This run uses the ASAP7 PDK with modified .lib files. The gates' delay, capacitance and power values were changed, so the results differ from those of the original ASAP7. The other PDK files (.lef, .gds, wire RC) are unchanged.

File: config.mk
export PLATFORM = asap7
export DESIGN_NAME = set_assoc_dcache
export DESIGN_NICKNAME = d
export VERILOG_FILES = /design/src/rtl/set_assoc_dcache.sv
export SDC_FILE = /design/constraint.sdc
export NUM_CORES = 1
export LEC_CHECK = 0
export BUFFER_PORTS_ARGS = -buffer_cell BUFx2_ASAP7_75t_R
export CORE_ASPECT_RATIO = 0.8
export CORE_MARGIN = 1.5
export CORE_UTILIZATION = 30
export CORNER = TC
export CTS_BUF_LIST = BUFx8_ASAP7_75t_R
export DETAILED_ROUTE_END_ITERATION = 12
export PLACE_DENSITY = 0.57
export REMOVE_ABC_BUFFERS = 1
export SYNTH_ARGS = -nofsm -noshare
export SYNTH_HDL_FRONTEND = slang
export SYNTH_SLANG_ARGS = --single-unit
export TC_NLDM_LIB_FILES = /design/modified/asap7sc7p5t_AO_RVT_TT_nldm_211120.lib /design/modified/asap7sc7p5t_INVBUF_RVT_TT_nldm_220122.lib /design/modified/asap7sc7p5t_OA_RVT_TT_nldm_211120.lib /design/modified/asap7sc7p5t_SIMPLE_RVT_TT_nldm_211120.lib /design/modified/asap7sc7p5t_SEQ_RVT_TT_nldm_220123.lib
File: constraint.sdc
# times in ps, capacitances in fF
create_clock -name clk -period 810 [get_ports clk]
set_input_delay 81 -clock clk [delete_from_list [all_inputs] [get_ports clk]]
set_output_delay 81 -clock clk [all_outputs]
set_load 1 [all_outputs]
File: src/rtl/set_assoc_dcache.sv
// N-way set-associative write-through data cache, one word per line.
// Round-robin replacement, byte-strobe stores, no-allocate on store miss.
module set_assoc_dcache #(
  parameter int DW    = 32,
  parameter int AW    = 32,
  parameter int SETS  = 4,
  parameter int WAYS  = 2,
  parameter int CNT_W = 16
) (
  input  logic             clk,
  input  logic             rst,
  input  logic             req_i,
  input  logic             we_i,
  input  logic [AW-1:0]    addr_i,
  input  logic [DW-1:0]    wdata_i,
  input  logic [DW/8-1:0]  wstrb_i,
  input  logic             flush_i,
  output logic [DW-1:0]    rdata_o,
  output logic             stall_o,
  output logic             mem_req_o,
  output logic             mem_we_o,
  output logic [AW-1:0]    mem_addr_o,
  output logic [DW-1:0]    mem_wdata_o,
  output logic [DW/8-1:0]  mem_be_o,
  input  logic [DW-1:0]    mem_rdata_i,
  input  logic             mem_ack_i,
  output logic [CNT_W-1:0] hit_count_o,
  output logic [CNT_W-1:0] miss_count_o
);

  localparam int NB = DW / 8;
  localparam int OB = (NB > 1) ? $clog2(NB) : 1;
  localparam int IB = $clog2(SETS);
  localparam int TW = AW - OB - IB;
  localparam int PW = (WAYS > 1) ? $clog2(WAYS) : 1;

  typedef enum logic [1:0] {IDLE, REFILL, WRITE} state_e;

  state_e state_q, state_d;

  logic [WAYS-1:0] valid_q [SETS];
  logic [TW-1:0]   tag_q   [SETS][WAYS];
  logic [DW-1:0]   data_q  [SETS][WAYS];
  logic [PW-1:0]   ptr_q   [SETS];

  logic [AW-1:OB]  addr_q;
  logic [DW-1:0]   wdata_q;
  logic [NB-1:0]   wstrb_q;
  logic [DW-1:0]   rdata_q;
  logic [CNT_W-1:0] hit_q, miss_q;

  logic            unused_off;
  logic [IB-1:0]   idx;
  logic [TW-1:0]   tag;
  logic            hit;
  logic [PW-1:0]   hit_way;
  logic [DW-1:0]   hit_data;
  logic [PW-1:0]   vic;
  logic            vic_free;
  logic [PW-1:0]   ptr_nxt;

  logic hit_inc, miss_inc;
  logic do_flush, do_latch, do_fill, do_wr;

  assign unused_off = ^addr_i[OB-1:0];

  // Lookup uses the live address in IDLE, the latched one while busy
  assign idx = (state_q == IDLE) ? addr_i[OB+:IB] : addr_q[OB+:IB];
  assign tag = (state_q == IDLE) ? addr_i[AW-1-:TW] : addr_q[AW-1-:TW];

  always_comb begin
    hit      = 1'b0;
    hit_way  = '0;
    hit_data = '0;
    for (int w = 0; w < WAYS; w++) begin
      if (valid_q[idx][w] && tag_q[idx][w] == tag) begin
        hit      = 1'b1;
        hit_way  = PW'(w);
        hit_data = data_q[idx][w];
      end
    end
  end

  always_comb begin
    vic      = ptr_q[idx];
    vic_free = 1'b0;
    for (int w = 0; w < WAYS; w++) begin
      if (!valid_q[idx][w] && !vic_free) begin
        vic      = PW'(w);
        vic_free = 1'b1;
      end
    end
    ptr_nxt = (ptr_q[idx] == PW'(WAYS - 1)) ? '0 : ptr_q[idx] + 1'b1;
  end

  always_comb begin
    state_d   = state_q;
    stall_o   = 1'b0;
    mem_req_o = 1'b0;
    mem_we_o  = 1'b0;
    rdata_o   = rdata_q;
    hit_inc   = 1'b0;
    miss_inc  = 1'b0;
    do_flush  = 1'b0;
    do_latch  = 1'b0;
    do_fill   = 1'b0;
    do_wr     = 1'b0;
    unique case (state_q)
      IDLE: begin
        if (flush_i) begin
          do_flush = 1'b1;
          stall_o  = req_i;
        end else if (req_i) begin
          hit_inc  = hit;
          miss_inc = !hit;
          if (we_i) begin
            stall_o  = 1'b1;
            do_latch = 1'b1;
            state_d  = WRITE;
          end else if (hit) begin
            rdata_o = hit_data;
          end else begin
            stall_o  = 1'b1;
            do_latch = 1'b1;
            state_d  = REFILL;
          end
        end
      end
      REFILL: begin
        mem_req_o = 1'b1;
        stall_o   = 1'b1;
        if (mem_ack_i) begin
          stall_o = 1'b0;
          rdata_o = mem_rdata_i;
          do_fill = 1'b1;
          state_d = IDLE;
        end
      end
      WRITE: begin
        mem_req_o = 1'b1;
        mem_we_o  = 1'b1;
        stall_o   = 1'b1;
        if (mem_ack_i) begin
          stall_o = 1'b0;
          do_wr   = hit;
          state_d = IDLE;
        end
      end
      default: state_d = IDLE;
    endcase
  end

  assign mem_addr_o   = {addr_q, {OB{1'b0}}};
  assign mem_wdata_o  = wdata_q;
  assign mem_be_o     = wstrb_q;
  assign hit_count_o  = hit_q;
  assign miss_count_o = miss_q;

  always_ff @(posedge clk) begin
    if (rst) begin
      state_q <= IDLE;
      rdata_q <= '0;
      hit_q   <= '0;
      miss_q  <= '0;
      for (int s = 0; s < SETS; s++) begin
        valid_q[s] <= '0;
        ptr_q[s]   <= '0;
      end
    end else begin
      state_q <= state_d;
      rdata_q <= rdata_o;
      if (hit_inc && hit_q != '1)
        hit_q <= hit_q + 1'b1;
      if (miss_inc && miss_q != '1)
        miss_q <= miss_q + 1'b1;
      if (do_flush) begin
        for (int s = 0; s < SETS; s++)
          valid_q[s] <= '0;
      end
      if (do_fill) begin
        valid_q[idx][vic] <= 1'b1;
        if (!vic_free)
          ptr_q[idx] <= ptr_nxt;
      end
    end
  end

  always_ff @(posedge clk) begin
    if (do_latch) begin
      addr_q  <= addr_i[AW-1:OB];
      wdata_q <= wdata_i;
      wstrb_q <= wstrb_i;
    end
    if (do_fill) begin
      tag_q[idx][vic]  <= tag;
      data_q[idx][vic] <= mem_rdata_i;
    end
    if (do_wr) begin
      for (int b = 0; b < NB; b++)
        if (wstrb_q[b])
          data_q[idx][hit_way][b*8+:8] <= wdata_q[b*8+:8];
    end
  end

endmodule
File: asap7_excerpts/config.mk
# Some lines of asap7/config.mk
# A value set with ?= is a default, which the design's own settings replace.
export DONT_USE_CELLS          = *x1p*_ASAP7* *xp*_ASAP7*
export DONT_USE_CELLS          += SDF* ICG*
export MIN_ROUTING_LAYER       ?= M2
export MIN_CLK_ROUTING_LAYER   ?= M4
export MAX_ROUTING_LAYER       ?= M7
File: asap7_excerpts/tech.lef
# Some lines of asap7/lef/asap7_tech_1x_201209.lef
LAYER M2
  TYPE ROUTING ;
  DIRECTION HORIZONTAL ;
  WIDTH 0.018 ;
  PITCH 0.045 0.036 ;
END M2
LAYER M3
  TYPE ROUTING ;
  DIRECTION VERTICAL ;
  PITCH 0.036 ;
  WIDTH 0.018 ;
END M3
LAYER M4
  TYPE ROUTING ;
  DIRECTION HORIZONTAL ;
  PITCH 0.048 ;
  WIDTH 0.024 ;
END M4
LAYER M5
  TYPE ROUTING ;
  DIRECTION VERTICAL ;
  PITCH 0.048 ;
  WIDTH 0.024 ;
END M5
LAYER M6
  TYPE ROUTING ;
  DIRECTION HORIZONTAL ;
  PITCH 0.064 ;
  WIDTH 0.032 ;
END M6
LAYER M7
  TYPE ROUTING ;
  DIRECTION VERTICAL ;
  PITCH 0.064 ;
  WIDTH 0.032 ;
  TYPE ROUTING ;
  DIRECTION VERTICAL ;
END M7
# Some lines of asap7/lef/asap7sc7p5t_28_R_1x_220121a.lef
SITE asap7sc7p5t
  CLASS CORE ;
  SIZE 0.054 BY 0.270 ;
END asap7sc7p5t
File: asap7_excerpts/setRC.tcl
# Some lines of asap7/setRC.tcl
# kohm/um and fF/um, for estimates until the routed wires are extracted.
set_layer_rc -layer M2 -resistance 4.62311E-02 -capacitance 1.84542E-01
set_layer_rc -layer M3 -resistance 3.63251E-02 -capacitance 1.53955E-01
set_layer_rc -layer M4 -resistance 2.03083E-02 -capacitance 1.89434E-01
set_layer_rc -layer M5 -resistance 1.93005E-02 -capacitance 1.71593E-01
set_layer_rc -layer M6 -resistance 1.18619E-02 -capacitance 1.76146E-01
set_layer_rc -layer M7 -resistance 1.25311E-02 -capacitance 1.47030E-01
set_wire_rc -signal -resistance 3.23151E-02 -capacitance 1.73323E-01
set_wire_rc -clock -resistance 5.13971E-02 -capacitance 1.44549E-01
File: asap7_excerpts/modified/cells.lib
/* modified .lib (not the original values) */
/* An excerpt, not the whole library; the values are the modified ones that the flow read. Cells:
   for some kinds of gate, the type with the most instances after synthesis of run 1. It also covers
   part of the worst setup path after synthesis of run 1. Some of that path's arcs have their delay
   table, with only the index points near the path's slews and loads. Of an arc's conditions, only
   those that set its delay on the path are kept. Further tables are examples, with their first few
   index points only. All files have the units and conditions of the first. Everything else is left
   out. */
/* /design/modified/asap7sc7p5t_AO_RVT_TT_nldm_211120.lib (modified) */
library (asap7sc7p5t_AO_RVT_TT_nldm_211120) {
  delay_model : table_lookup;
  capacitive_load_unit (1,ff);
  leakage_power_unit : "1pW";
  time_unit : "1ps";
  voltage_unit : "1V";
  nom_voltage : 0.7;
  lu_table_template (delay_template_7x7_x1) {
    variable_1 : input_net_transition;
    variable_2 : total_output_net_capacitance;
  }
  cell (AO21x1_ASAP7_75t_R) {
    area : 0.08748;
    leakage_power () {
      value : 194.133;
    }
    pin (Y) {
      direction : output;
      function : "(A1 * A2) + (B)";
      max_capacitance : 46.08;
      timing () {
        related_pin : "A2";
        timing_sense : positive_unate;
        timing_type : combinational;
        cell_fall (delay_template_7x7_x1) {
          index_1 ("20, 40");
          index_2 ("0.72, 1.44");
          values ( \
            "31.7405, 35.8365", \
            "38.4555, 42.7274" \
          );
        }
      }
    }
    pin (A1) {
      direction : input;
      capacitance : 0.633868;
    }
    pin (A2) {
      direction : input;
      capacitance : 0.649823;
    }
    pin (B) {
      direction : input;
      capacitance : 0.65064;
    }
  }
}
/* /design/modified/asap7sc7p5t_INVBUF_RVT_TT_nldm_220122.lib (modified) */
library (asap7sc7p5t_INVBUF_RVT_TT_nldm_211120) {
  lu_table_template (delay_template_7x7_x1) {
    variable_1 : input_net_transition;
    variable_2 : total_output_net_capacitance;
  }
  cell (BUFx2_ASAP7_75t_R) {
    area : 0.0729;
    leakage_power () {
      value : 155.526;
    }
    pin (Y) {
      direction : output;
      function : "A";
      max_capacitance : 92.16;
    }
    pin (A) {
      direction : input;
      capacitance : 0.598392;
    }
  }
  cell (BUFx4f_ASAP7_75t_R) {
    area : 0.11664;
    pin (Y) {
      direction : output;
      function : "A";
      max_capacitance : 184.32;
      timing () {
        related_pin : "A";
        timing_sense : positive_unate;
        timing_type : combinational;
        cell_fall (delay_template_7x7_x1) {
          index_1 ("20, 40, 80");
          index_2 ("5.76, 11.52");
          values ( \
            "42.2835, 50.7721", \
            "52.6216, 61.2707", \
            "66.8456, 75.757" \
          );
        }
      }
    }
    pin (A) {
      direction : input;
      capacitance : 1.12469;
    }
  }
  cell (INVx1_ASAP7_75t_R) {
    area : 0.04374;
    leakage_power () {
      value : 52.182;
    }
    pin (Y) {
      direction : output;
      function : "!A";
      max_capacitance : 46.08;
      timing () {
        related_pin : "A";
        timing_sense : negative_unate;
        timing_type : combinational;
        cell_rise (delay_template_7x7_x1) {
          index_1 ("5, 10");
          index_2 ("0.72, 1.44");
          values ( \
            "8.84115, 12.5968", \
            "11.1352, 14.8684" \
          );
        }
      }
    }
    pin (A) {
      direction : input;
      capacitance : 0.694319;
    }
  }
}
/* /design/modified/asap7sc7p5t_OA_RVT_TT_nldm_211120.lib (modified) */
library (asap7sc7p5t_OA_RVT_TT_nldm_211120) {
  lu_table_template (delay_template_7x7_x1) {
    variable_1 : input_net_transition;
    variable_2 : total_output_net_capacitance;
  }
  power_lut_template (power_template_7x7_x1) {
    variable_1 : input_transition_time;
    variable_2 : total_output_net_capacitance;
  }
  cell (OA211x2_ASAP7_75t_R) {
    area : 0.11664;
    pin (Y) {
      direction : output;
      function : "(A1 * B * C) + (A2 * B * C)";
      max_capacitance : 92.16;
      timing () {
        related_pin : "A1";
        timing_sense : positive_unate;
        timing_type : combinational;
        cell_rise (delay_template_7x7_x1) {
          index_1 ("10, 20, 40");
          index_2 ("1.44, 2.88, 5.76");
          values ( \
            "38.1477, 43.9173, 53.5268", \
            "42.4076, 48.1564, 57.7375", \
            "50.3822, 56.1543, 65.7545" \
          );
        }
      }
    }
    pin (A1) {
      direction : input;
      capacitance : 0.556425;
    }
    pin (A2) {
      direction : input;
      capacitance : 0.589275;
    }
    pin (B) {
      direction : input;
      capacitance : 0.448946;
    }
    pin (C) {
      direction : input;
      capacitance : 0.461078;
    }
  }
  cell (OA21x2_ASAP7_75t_R) {
    area : 0.10206;
    leakage_power () {
      value : 174.266;
    }
    pin (Y) {
      direction : output;
      function : "(A1 * B) + (A2 * B)";
      max_capacitance : 92.16;
      internal_power () {
        related_pin : "B";
        when : "(!A1 * A2)";
        rise_power (power_template_7x7_x1) {
          index_1 ("5, 10, 20");
          index_2 ("1.44, 2.88");
          values ( \
            "0.164767, 0.172729", \
            "0.161254, 0.168976", \
            "0.157284, 0.16086" \
          );
        }
      }
    }
    pin (A1) {
      direction : input;
      capacitance : 0.63234;
    }
    pin (A2) {
      direction : input;
      capacitance : 0.666776;
    }
    pin (B) {
      direction : input;
      capacitance : 0.652826;
    }
  }
}
/* /design/modified/asap7sc7p5t_SIMPLE_RVT_TT_nldm_211120.lib (modified) */
library (asap7sc7p5t_SIMPLE_RVT_TT_nldm_211120) {
  lu_table_template (delay_template_7x7_x1) {
    variable_1 : input_net_transition;
    variable_2 : total_output_net_capacitance;
  }
  power_lut_template (power_template_7x7_x1) {
    variable_1 : input_transition_time;
    variable_2 : total_output_net_capacitance;
  }
  cell (AND2x2_ASAP7_75t_R) {
    area : 0.08748;
    leakage_power () {
      value : 242.653;
    }
    pin (Y) {
      direction : output;
      function : "(A * B)";
      max_capacitance : 92.16;
    }
    pin (A) {
      direction : input;
      capacitance : 0.497826;
    }
    pin (B) {
      direction : input;
      capacitance : 0.542112;
    }
  }
  cell (AND4x1_ASAP7_75t_R) {
    area : 0.10206;
    pin (Y) {
      direction : output;
      function : "(A * B * C * D)";
      max_capacitance : 46.08;
      timing () {
        related_pin : "A";
        timing_sense : positive_unate;
        timing_type : combinational;
        cell_rise (delay_template_7x7_x1) {
          index_1 ("10, 20, 40");
          index_2 ("1.44, 2.88");
          values ( \
            "32.673, 39.8316", \
            "35.3318, 42.519", \
            "40.7277, 47.9204" \
          );
        }
      }
    }
    pin (A) {
      direction : input;
      capacitance : 0.612459;
    }
    pin (B) {
      direction : input;
      capacitance : 0.569097;
    }
    pin (C) {
      direction : input;
      capacitance : 0.565783;
    }
    pin (D) {
      direction : input;
      capacitance : 0.584812;
    }
  }
  cell (NAND2x1_ASAP7_75t_R) {
    area : 0.08748;
    leakage_power () {
      value : 88.4984;
    }
    pin (Y) {
      direction : output;
      function : "(!A) + (!B)";
      max_capacitance : 46.08;
      timing () {
        related_pin : "A";
        timing_sense : negative_unate;
        timing_type : combinational;
        cell_rise (delay_template_7x7_x1) {
          index_1 ("5, 10, 20");
          index_2 ("0.72, 1.44, 2.88");
          values ( \
            "11.6224, 14.9423, 21.4175", \
            "13.5436, 16.9725, 23.4261", \
            "17.6408, 21.005, 27.5387" \
          );
        }
      }
      internal_power () {
        related_pin : "B";
        rise_power (power_template_7x7_x1) {
          index_1 ("5, 10, 20");
          index_2 ("0.72, 1.44");
          values ( \
            "0.135726, 0.141126", \
            "0.130387, 0.134617", \
            "0.125105, 0.128323" \
          );
        }
      }
    }
    pin (A) {
      direction : input;
      capacitance : 0.92087;
    }
    pin (B) {
      direction : input;
      capacitance : 0.921008;
    }
  }
  cell (NOR2x1_ASAP7_75t_R) {
    area : 0.08748;
    leakage_power () {
      value : 96.0135;
    }
    pin (Y) {
      direction : output;
      function : "(!A * !B)";
      max_capacitance : 46.08;
      timing () {
        related_pin : "A";
        timing_sense : negative_unate;
        timing_type : combinational;
        cell_rise (delay_template_7x7_x1) {
          index_1 ("5, 10, 20");
          index_2 ("0.72, 1.44");
          values ( \
            "11.5852, 15.0874", \
            "13.4621, 16.9919", \
            "16.4421, 20.3699" \
          );
        }
      }
    }
    pin (A) {
      direction : input;
      capacitance : 0.801088;
    }
    pin (B) {
      direction : input;
      capacitance : 0.813744;
    }
  }
  cell (OR2x2_ASAP7_75t_R) {
    area : 0.08748;
    leakage_power () {
      value : 214.766;
    }
    pin (Y) {
      direction : output;
      function : "(A) + (B)";
      max_capacitance : 92.16;
    }
    pin (A) {
      direction : input;
      capacitance : 0.486448;
    }
    pin (B) {
      direction : input;
      capacitance : 0.499933;
    }
  }
  cell (OR3x2_ASAP7_75t_R) {
    area : 0.10206;
    pin (Y) {
      direction : output;
      function : "(A) + (B) + (C)";
      max_capacitance : 92.16;
      timing () {
        related_pin : "C";
        timing_sense : positive_unate;
        timing_type : combinational;
        cell_fall (delay_template_7x7_x1) {
          index_1 ("5, 10, 20");
          index_2 ("2.88, 5.76, 11.52");
          values ( \
            "40.3633, 47.173, 58.5603", \
            "41.5322, 48.3258, 59.727", \
            "43.6192, 50.4472, 61.8382" \
          );
        }
      }
    }
    pin (A) {
      direction : input;
      capacitance : 0.567802;
    }
    pin (B) {
      direction : input;
      capacitance : 0.529068;
    }
    pin (C) {
      direction : input;
      capacitance : 0.557251;
    }
  }
  cell (TIELOx1_ASAP7_75t_R) {
    area : 0.04374;
    leakage_power () {
      value : 2.31783;
    }
    pin (L) {
      direction : output;
      function : "0";
    }
  }
  cell (XOR2x2_ASAP7_75t_R) {
    area : 0.16038;
    leakage_power () {
      value : 370.907;
    }
    pin (Y) {
      direction : output;
      function : "(A * !B) + (!A * B)";
      max_capacitance : 92.16;
      timing () {
        related_pin : "B";
        timing_sense : negative_unate;
        timing_type : combinational;
        when : "A";
        cell_rise (delay_template_7x7_x1) {
          index_1 ("5, 10, 20");
          index_2 ("1.44, 2.88");
          values ( \
            "37.4147, 41.7735", \
            "39.4161, 43.7753", \
            "43.4003, 47.7589" \
          );
        }
      }
    }
    pin (A) {
      direction : input;
      capacitance : 0.90242;
    }
    pin (B) {
      direction : input;
      capacitance : 0.95259;
    }
  }
}
/* /design/modified/asap7sc7p5t_SEQ_RVT_TT_nldm_220123.lib (modified) */
library (asap7sc7p5t_SEQ_RVT_TT_nldm_220123) {
  lu_table_template (delay_template_7x7) {
    variable_1 : input_net_transition;
    variable_2 : total_output_net_capacitance;
  }
  power_lut_template (passive_power_template_7x1) {
    variable_1 : input_transition_time;
  }
  cell (DFFHQNx1_ASAP7_75t_R) {
    area : 0.2916;
    leakage_power () {
      value : 192.979;
    }
    pin (QN) {
      direction : output;
      function : "IQN";
      max_capacitance : 46.08;
      timing () {
        related_pin : "CLK";
        timing_sense : non_unate;
        timing_type : rising_edge;
        cell_fall (delay_template_7x7) {
          index_1 ("5, 10, 20");
          index_2 ("5.76, 11.52, 23.04");
          values ( \
            "105.629, 136.164, 192.629", \
            "108.203, 138.73, 195.221", \
            "113.048, 143.586, 200.068" \
          );
        }
      }
    }
    pin (CLK) {
      direction : input;
      capacitance : 0.360799;
      internal_power () {
        when : "(!D * !QN)";
        fall_power (passive_power_template_7x1) {
          index_1 ("5, 10");
          values ( \
            "0.631221, 0.627446" \
          );
        }
      }
    }
    pin (D) {
      direction : input;
      capacitance : 0.424705;
    }
    ff (IQN,IQNN) {
      clocked_on : "CLK";
      next_state : "!D";
    }
  }
}
(results with the modified .lib)
Word-level counts from Yosys, hierarchy flattened
Memories as Yosys holds them, arrays and structs flattened.
Index checks and enable logic that the tools add are counted.
{ "classes": {"addsub": 3, "order_cmp": 6, "eq_ne": 10, "muxes": 352, "n_bitwise": 262, "n_reduce_logical": 15} }
{ "op_table": {"columns": ["cell", "count"], "rows": [
  ["2-to-1 mux 64 bit", 5],
  ["2-to-1 mux 1 bit", 307],
  ["2-to-1 mux 32 bit", 9],
  ["bitwise OR 1 bit", 260],
  ["demux 32 bit (select 1 bit)", 5],
  ["one-hot mux 32 bit (2 select lines)", 1],
  ["== test 28 bit", 2],
  ["2-to-1 mux 28 bit", 2],
  ["2-to-1 mux 56 bit", 1],
  ["adder 16 x 1 -> 16 bit, second input constant", 2],
  ["inequality test 16 bit, second input constant", 2],
  ["2-to-1 mux 2 bit", 15],
  ["demux 28 bit (select 1 bit)", 1],
  ["2-to-1 mux 24 bit", 1],
  ["2-to-1 mux 16 bit", 1],
  ["logical AND 1 bit", 8],
  ["2-to-1 mux 8 bit", 1],
  ["greater-or-equal comparator 2 bit, second input constant", 2],
  ["less-than comparator 2 x 1 -> 1 bit, second input constant", 2],
  ["inequality test 2 bit, second input constant", 2],
  ["inverter 1 -> 2 bit", 2],
  ["one-hot mux 2 bit (2 select lines)", 1],
  ["AND reduction 4 bit", 1],
  ["OR reduction 2 bit", 2],
  ["other kinds (12)", 13]
]} }
{ "word_totals": {"register_bits": 132, "mem_bits_rw": 492, "output_inout_bits": 135, "word_cells": 659, "mem_count": 4} }
{ "memory_table": {"columns": ["name", "words", "width", "rd", "rd_clocked_by_memory_dff", "wr", "line_no", "rtl"], "rows": [
  ["data_q", 4, 64, 1, 0, 1, "43", "logic [DW-1:0] data_q [SETS][WAYS];"],
  ["tag_q", 4, 56, 1, 0, 1, "42", "logic [TW-1:0] tag_q [SETS][WAYS];"],
  ["valid_q", 4, 2, 1, 0, 4, "41", "logic [WAYS-1:0] valid_q [SETS];"],
  ["ptr_q", 4, 1, 1, 0, 4, "44", "logic [PW-1:0] ptr_q [SETS];"]
]} }

Logic depth before layout (Yosys ltp)
Gate-level depths: netlist of run 1.
An unclocked memory read counts as a cell.
{ "depth": {"word_depth": 16, "depth_mapped": 17, "mapped_depth_nobuf": 11} }

Least setup slack after synthesis of run 1
OpenSTA, ideal clock, no wires.
{ "synth_timing": {"path_kind": "reg2out", "startpoint": "reg state_q[0]", "endpoint": "out rdata_o[10]", "arrival_time_ps": 712.9, "slack_ps": 16.1, "path_stages_with_launch": 17, "path_buffers": 5, "path_cell_list": "DFFHQNx1 > AND2x4 > BUFx6f > OR3x2 > BUFx6f > BUFx4f > AO21x1 > AND4x1 > XOR2x2 > AND4x1 > AND4x1 > AND2x4 > BUFx3 > OR2x2 > BUFx3 > OA211x2 > OA21x2"} }
{ "synth_via": {"elab_chain_len": 12, "word_cells_on_any_way": 20, "classes_between": "3 x eq/ne; 11 x mux; 3 x reduce/logical; 3 x memory"} }
{ "synth_rtl": {"columns": ["element", "line_no", "rtl"], "rows": [
  ["start: declaration", "39", "state_e state_q, state_d;"],
  ["start signal: assignment", "170", "state_q <= state_d;"],
  ["zero test 2 bit", "68, 69, 108", null],
  ["2-to-1 mux 2 bit", "68", "assign idx = (state_q == IDLE) ? addr_i[OB+:IB] : addr_q[OB+:IB];"],
  ["memory (4 x 56 bit)", null, null],
  ["== test 28 bit", "76", "if (valid_q[idx][w] && tag_q[idx][w] == tag) begin"],
  ["logical AND 1 bit", "76", null],
  ["2-to-1 mux 32 bit or 2-to-1 mux 1 bit (tied branches) (2 in a row)", "76", null],
  ["2-to-1 mux 32 bit", "120", "end else if (hit) begin"],
  ["2-to-1 mux 32 bit", "116", "if (we_i) begin"],
  ["2-to-1 mux 32 bit", "113", "end else if (req_i) begin"],
  ["2-to-1 mux 32 bit", "110", "if (flush_i) begin"],
  ["one-hot mux 32 bit (2 select lines) (*)", "108", "unique case (state_q)"],
  ["end: declaration", "18", "output logic [DW-1:0] rdata_o,"]
]} }
Mark *: on every way between the ends. The rest lies on a longest branch, timed or not.

Worst setup path in the final report of run 1
{ "layout_timing": {"startpoint": "reg state_q[0]", "endpoint": "out rdata_o[24]"} }
The elaborated chain is that of the path after synthesis.

Cells and area after synthesis of run 1, for the excerpt's cell types
{ "synth_cells_by_type": {"columns": ["cell_type", "count", "area_um2"], "rows": [
  ["DFFHQNx1", 624, 181.958],
  ["NAND2x1", 360, 31.493],
  ["AO21x1", 356, 31.143],
  ["OA21x2", 306, 31.230],
  ["INVx1", 225, 9.842],
  ["BUFx2", 221, 16.111],
  ["AND2x2", 153, 13.384],
  ["OA211x2", 131, 15.280],
  ["OR2x2", 80, 6.998],
  ["AND4x1", 63, 6.430],
  ["NOR2x1", 38, 3.324],
  ["XOR2x2", 32, 5.132],
  ["OR3x2", 4, 0.408],
  ["BUFx4f", 3, 0.350],
  ["TIELOx1", 1, 0.044],
  ["other types (29)", 773, 98.984],
  ["total", 3370, 452.111]
]} }

Slew, load and delay along the worst setup path after synthesis of run 1
OpenSTA, ideal clock, no wires.
{ "synth_launch": {"path_kind": "reg2out", "launch_clock_arrival_ps": 0.0} }
{ "synth_arcs": {"columns": ["cell_type", "pins", "edge_in_out", "input_slew_ps", "load_fF", "cell_delay_ps", "out_arrival_ps"], "rows": [
  ["DFFHQNx1", "CLK to QN", "rise to fall", 0.0, 6.44, 106.7, 106.7],
  ["AND2x4", "B to Y", "fall to fall", 84.9, 1.90, 39.5, 146.1],
  ["BUFx6f", "A to Y", "fall to fall", 11.5, 5.21, 32.6, 178.8],
  ["OR3x2", "C to Y", "fall to fall", 17.3, 3.09, 43.5, 222.3],
  ["BUFx6f", "A to Y", "fall to fall", 21.4, 8.36, 41.8, 264.1],
  ["BUFx4f", "A to Y", "fall to fall", 23.4, 6.49, 45.1, 309.2],
  ["AO21x1", "A2 to Y", "fall to fall", 25.6, 0.61, 33.0, 342.2],
  ["AND4x1", "A to Y", "fall to fall", 13.6, 1.76, 21.5, 363.7],
  ["XOR2x2", "B to Y", "fall to rise", 15.7, 0.57, 39.0, 402.8],
  ["AND4x1", "C to Y", "rise to rise", 10.5, 0.61, 30.5, 433.3],
  ["AND4x1", "A to Y", "rise to rise", 14.1, 2.56, 39.3, 472.6],
  ["AND2x4", "A to Y", "rise to rise", 31.1, 5.63, 28.9, 501.6],
  ["BUFx3", "A to Y", "rise to rise", 18.4, 9.49, 51.4, 552.9],
  ["OR2x2", "A to Y", "rise to rise", 51.8, 2.91, 36.9, 589.8],
  ["BUFx3", "A to Y", "rise to rise", 18.7, 5.51, 42.7, 632.5],
  ["OA211x2", "A1 to Y", "rise to rise", 33.2, 1.17, 46.6, 679.1],
  ["OA21x2", "A1 to Y", "rise to rise", 18.8, 1.00, 33.8, 712.9]
]} }
{ "synth_capture": {"arrival_time_ps": 712.9, "required_ps": 729.0, "slack_ps": 16.1} }

(results with the modified .lib)
==> results of run 1 <==
## Yosys cell counts, types with 16 or more instances
cell type / number
XOR2x2: 32
BUFx6f: 17
OR2x2: 80
AOI22x1: 38
OA211x2: 131
INVx1: 225
AO21x2: 17
OA31x2: 18
OR4x1: 36
NOR2x1: 38
OAI21x1: 24
AND3x1: 44
AOI21x1: 104
DFFHQNx1: 624
BUFx3: 51
OA21x2: 306
XNOR2x2: 26
AND4x1: 63
AO221x1: 16
BUFx2: 221
AO22x1: 22
AND2x2: 153
AO21x1: 356
OR3x1: 58
OAI22x1: 262
NAND2x1: 360
## layer usage
metal | part of all wire | global-route usage | wire length, µm | vias up
M1 | - | - | - | 12900
M2 | 0.40 | 0.2027 | 5265 | 19530
M3 | 0.48 | 0.1739 | 6279 | 1870
M4 | 0.077 | 0.01887 | 1013 | 389
M5 | 0.043 | 0.02278 | 562 | 2
M6 | 0.00023 | 0 | 3 | 0
M7 | 0 | 0 | 0 | -
## worst max-delay path by stage
stage / from / end / slack [ps] / cells past startpoint
finish: state_q[0] / rdata_o[24] / -189 / 15
global route: state_q[1] / rdata_o[17] / -222 / 15
CTS: state_q[1] / rdata_o[24] / -200 / 15
detailed placement: state_q[0] / data_q[0][34] / -51 / 14
global placement: state_q[0] / data_q[2][34] / -51 / 14
floorplan: state_q[1] / valid_q[0][1] / -1877 / 8
## final cells by class
| cell class | count | area (µm²) |
|---|---|---|
| tie cells | 2 | 0.08748 |
| inverters | 227 | 10.02 |
| repair buffers | 761 | 71.95 |
| well taps | 321 | 9.360 |
| multi-input cells | 2229 | 237.9 |
| clock buffers | 76 | 13.30 |
| flip-flops and latches | 624 | 182.0 |
| clock inverters | 39 | 1.983 |
| fillers | 6925 | 972.0 |
## worst min-delay path, stage by stage
cell and delay, ps:
BUFx2 26, BUFx2 34, BUFx2 32, AO21x1 27
## logic make-up after synthesis
kind of cell           after synthesis  share of synthesized area
AO/OA/AOI/OAI                     1310                     0.3312
AND/OR/NAND/NOR                    856                     0.1707
flip-flops                         624                     0.4025
buffers and inverters              521                    0.07495
XOR/XNOR                            58                    0.02057
other                                1                 0.00009675
## report_power, final
| part | internal, mW | switching, mW |
|---|---|---|
| combinational | 0.286 | 0.269 |
| clock | 0.300 | 0.295 |
| sequential | 1.21 | 0.0886 |
## through the flow
step,worst slack [ps],cell area [µm²],power (mW)
global placement,-51.33,483.9,1.859
CTS,-199.7,524.3,2.451
global route,-222.3,526.6,2.517
detailed placement,-50.51,483.9,1.861
floorplan,-1877,428.2,1.736
finish,-188.6,526.6,2.447
## sequential cells by signal (all words and copies together), names as in the netlist, 8 cells and up
name,cells
data_q,256
tag_q,224
addr_q,30
mem_wdata_o,32
hit_count_o,16
miss_count_o,16
valid_q,8
rdata_q,32
## timing repair
| item | 4_1_cts | 5_1_grt |
|---|---|---|
| hold endpoints to repair | 360 | 0 |
| setup buffers | 18 | 3 |
| cloned | 15 | 6 |
| setup endpoints to repair | 443 | 512 |
| hold buffers | 239 | 0 |
| pin swaps | 35 | 14 |
| resized for setup | 106 | 33 |
==> impl_metrics.yaml, run 1 <==
detailed_routing:
  first_iter_violations: 659
  routedWlPerCell_um: 3.067
  totalWireLength_mm: 13.12
  first_pass_iters: 6
  ant_nets: 0
  viasPerCell: 8.108
  vias: 34690
  drc: 0
critical_path:
  cp_top_family: "simple AND/OR/NAND/NOR gates"
  critPathSlowestCell: "DFFHQNx2"
  worstReg2RegEnd: "mem_wdata_o[17]"
  crit_type: "reg -> out"
  crit_fanout: 10
  crit_path_cell_trace: "AND4x1 -> AOI21x1 -> BUFx6f -> BUFx6f -> OR2x2 -> AND4x1 -> XNOR2x2 -> OR5x1 -> OR4x2 -> BUFx6f -> OR4x1 -> OA31x2 -> OR2x2 -> AO21x1 -> BUFx3"
  critPathMaxStageDelay_ps: 119
  crit_top_cell: "BUFx6f"
  rrSetupSlack_ps: -49
  cp.arrival_ps: 918
  reg2reg_depth: 17
  cp-start-kind: "flop"
  cp-end-kind: "output pin"
  required_ps: 729
  path_buf_inv: 4
  rr_startpoint: "state_q[0]"
die:
  die_area_um2: 1750
  core-area_um2: 1499
  die_w_um: 46.40
  initial_core_util: 0.3017
  ios: 241
  num_rows: 128
  die_y_um: 37.72
cells_and_area:
  fin_nets: 4017
  final_util: 0.3514
  area_growth_pct: 16.48
  final_cell_count_no_fill: 4279
  layout-drive-gt1-share: 0.4219
  layout.cells.most_common_list: "DFFHQNx1 (622), BUFx2 (463), NAND2x1 (358), AO21x1 (346), OA21x2 (306)"
  layout_commonest_cell: "DFFHQNx1"
  diodes: 0
logic_synthesis:
  synth-async-reset-ratio: 0
  ys_warn_count: 1
  ys_seq_area_frac: 0.4025
  ys_seq_elements: 624
  yosysTopAreaCellShare: 0.4025
  syn-cell-area_um2: 452.1
  synth_cell_types: 44
  syn_area_per_cell_um2: 0.1342
  yosys.area.top_type: "DFFHQNx1"
  synth-main-ff-cell: "DFFHQNx1"
  synthTopCellsByArea: "DFFHQNx1 (40%), OAI22x1 (8.4%), NAND2x1 (7.0%), OA21x2 (6.9%), AO21x1 (6.9%)"
  syn_inst: 3370
timing:
  setup_ws_ps: -188.6
  timing.final.crit_share: 1.233
  worst_slew_pin_slew_ps: 251.0
  period_minus_slack_ps: 998.6
  rsz0062_at_grt: "true"
  slew_headroom: 0.2157
  finalHoldViolations: 0
  holdWs_ps: 14.24
  fmax_mhz: 1001
  setup_violations: 358
  setup_tns_ps: -14457
  clock_skew_ps: 16.50
  finalMaxSlewViolations: 0
grt:
  grt_pass1_vias: 31040
  track_usage: 0.08614
  grt_max_degree: 69
  grt_pass1_wl_mm: 18.81
  grt_remaining_overflow: 0
power:
  leakagePower_nw: 591.2
  power_density_nw_per_um2: 4646
  vdd_drop_max_v: 0.001411
min_path:
  hp-start: "addr_i[13]"
  min_path_type: "in -> reg"
  min_path_cells: 4
  hold_path_end: "addr_q[13]"
place:
  io_buffers: 236
  place_hpwl_mm: 8.639
  place_congestion: 0.5651
  dp_cells: 3883
run_status:
  outcome: "complete, but fails checks"
  violations: "setup timing"
flow_run:
  drv_cap: 0
clock_tree:
  worstSkewPairLatency_ps: 172
  cts_buffers: 66
  cts-root-buf: "BUFx8"
  htreeDepth: 3
  cts.clk_slew.worst_paths_ps: 26
  clock_sinks: 624
  clock_path_buffers: 3
  cts_tree: "done"
(Power assumes the default switching activity.)
==> inputs of run 2 (changes only) <==
--- a/config.mk
+++ b/config.mk
@@ -7,11 +7,11 @@
 export LEC_CHECK = 0
 export BUFFER_PORTS_ARGS = -buffer_cell BUFx2_ASAP7_75t_R
 export CORE_ASPECT_RATIO = 0.8
-export CORE_MARGIN = 1.5
 export CORE_UTILIZATION = 30
 export CORNER = TC
 export CTS_BUF_LIST = BUFx8_ASAP7_75t_R
 export DETAILED_ROUTE_END_ITERATION = 12
+export HOLD_SLACK_MARGIN = 5.0
 export PLACE_DENSITY = 0.57
 export REMOVE_ABC_BUFFERS = 1
 export SYNTH_ARGS = -nofsm -noshare
(results with the modified .lib)
==> run 2 against run 1 <==
  * The run still ends with setup timing unresolved
  * Sequential power about the same
  * Worst hold slack improved by 4.4 ps
  * Critical path depth unchanged
  * First-iteration DRC count increased by 2.4%
  * Via count increased by 1.1%
  * Largest power group unchanged
==> impl_metrics.yaml, run 2 (synthesis results as in run 1) <==
run_status:
  outcome: "complete, but fails checks"
  violations: "setup timing"
clock_tree:
  cts_tree: "done"
  cts_buffers: 68
  htreeDepth: 3
  cts-root-buf: "BUFx8"
  clock_sinks: 624
  clock_path_buffers: 3
  cts.clk_slew.worst_paths_ps: 24
  worstSkewPairLatency_ps: 169
timing:
  setup_ws_ps: -191.3
  finalMaxSlewViolations: 0
  fmax_mhz: 998.7
  period_minus_slack_ps: 1001
  worst_slew_pin_slew_ps: 242.4
  clock_skew_ps: 13.33
  timing.final.crit_share: 1.236
  slew_headroom: 0.2424
  rsz0062_at_grt: "true"
  holdWs_ps: 18.65
  finalHoldViolations: 0
  setup_violations: 194
die:
  initial_core_util: 0.3017
  num_rows: 128
  die_area_um2: 1667
  ios: 241
  die_y_um: 36.72
  core-area_um2: 1499
  die_w_um: 45.40
critical_path:
  crit_fanout: 7
  cp.arrival_ps: 920
  reg2reg_depth: 17
  cp_top_family: "simple AND/OR/NAND/NOR gates"
  crit_start: "state_q[0]"
  crit_type: "reg -> out"
  path_buf_inv: 4
  rrSetupSlack_ps: -29
  crit_path_cell_trace: "AND4x1 -> AOI21x1 -> BUFx6f -> BUFx6f -> NOR2x1 -> OR4x2 -> AO22x1 -> OR5x1 -> OR4x2 -> BUFx6f -> OR4x1 -> OA31x2 -> OR2x2 -> AO21x1 -> BUFx3"
  required_ps: 729
  critPathMaxStageDelay_ps: 118
  setup.worst_path.end: "rdata_o[31]"
  rr_startpoint: "state_q[0]"
  cp-start-kind: "flop"
  crit_top_cell: "BUFx6f"
  cp-end-kind: "output pin"
  critPathSlowestCell: "DFFHQNx2"
  worstReg2RegEnd: "data_q[2][52]"
  cp.depth: 15
cells_and_area:
  multi_input_area_um2: 237.7
  layout_commonest_cell: "DFFHQNx1"
  regMostFlops: "data_q"
  largest_reg_flops: 256
  layout-drive-gt1-share: 0.4222
  area_growth_pct: 16.42
  diodes: 0
  seq_area_um2: 182.0
  largestRegisters: "data_q: 256 flops, tag_q: 224 flops"
  layout.cells.most_common_list: "DFFHQNx1 (622), BUFx2 (478), NAND2x1 (358), AO21x1 (350), OA21x2 (306)"
  fin_nets: 4030
  nFillCells: 6959
detailed_routing:
  viasPerCell: 8.170
  wl_m3_mm: 6.386
  first_pass_iters: 4
  first_iter_violations: 675
  routed.top_layer: "M7"
  routedWlPerCell_um: 3.111
  vias: 35070
  wl_m2_mm: 5.450
  ant_nets: 0
  drc: 0
  totalWireLength_mm: 13.36
  m4_length_mm: 1.057
power:
  power_frac_clock: 0.249
  internal_power_mw: 1.812
  leakagePower_nw: 586.7
  seqPwrFrac: 0.525
  power_mw: 2.469
  p_sw_mw: 0.6574
  vdd_drop_max_v: 0.001350
  power_density_nw_per_um2: 4691
  swShare: 0.2662
  comb_power_share: 0.226
flow_run:
  drv_cap: 0
min_path:
  min_path_type: "in -> reg"
grt:
  grt_pass1_wl_mm: 18.87
  track_usage: 0.09173
  grt_max_degree: 145
  grt_pass1_vias: 31040
  grt_remaining_overflow: 0
place:
  place_congestion: 0.5669
  place_hpwl_mm: 8.466
  io_buffers: 236
==> run 2: how the worst min path moves through the flow <==
stage	cells past startpoint	slack [ps]	to	start
finish	4	19	data_q[0][25]	mem_rdata_i[25]
global route	4	6	data_q[3][25]	mem_rdata_i[25]
CTS	5	5	data_q[0][45]	mem_rdata_i[13]
detailed placement	1	81	data_q[1][32]	data_q[1][32]
global placement	1	81	data_q[3][55]	data_q[3][55]
floorplan	1	73	hit_count_o[15]	rst
==> run 2: routing by layer <==
layer,GRT usage,vias up
M2,0.2219,19840
M6,0,3
M7,0,-
M5,0.02113,5
M3,0.1854,1929
M4,0.01713,364
M1,-,12930
==> run 2: area by class of cell <==
class / instances / share of cell area
Clock inverter: 37 / 0.003462
Inverter: 227 / 0.01911
Sequential cell: 624 / 0.3457
Tap cell: 321 / 0.01778
Multi-Input combinational cell: 2230 / 0.4516
Clock buffer: 81 / 0.02692
Timing Repair Buffer: 771 / 0.1352
Tie cell: 2 / 0.0001662
==> run 2: power groups by stage <==
stage / logic, mW / registers [mW] / clock network [mW]
finish: 0.559 / 1.30 / 0.614
floorplan: 0.407 / 1.33 / 0
CTS: 0.555 / 1.30 / 0.620
detailed placement: 0.523 / 1.34 / 0
global route: 0.584 / 1.30 / 0.651
global placement: 0.521 / 1.34 / 0
==> run 2: through the flow <==
step	TNS [ps]	cells	area, µm²	util	setup WS (ps)
finish	-8219	4293	526.4	0.3512	-191.3
global route	-12238	4293	526.4	0.3512	-223.6
CTS	-6287	4274	522.7	0.3488	-201.9
detailed placement	-4503	3866	481.7	0.3214	-37.57
global placement	-3825	3866	481.7	0.3214	-34.00
floorplan	-890100	3077	428.2	-	-1877
==> run 2: worst min-delay path, cell delays in order <==
cell and delay [ps]:
BUFx2 24, BUFx2 42, AOI22x1 38, OAI22x1 18
==> run 2: what timing repair did <==
action,in CTS,in global routing
setup endpoints to repair,205,360
endpoints found under the hold margin,372,2
gates cloned,21,7
hold buffers,260,2
gates resized for setup,94,34
pin swaps,14,28
setup buffers,9,9
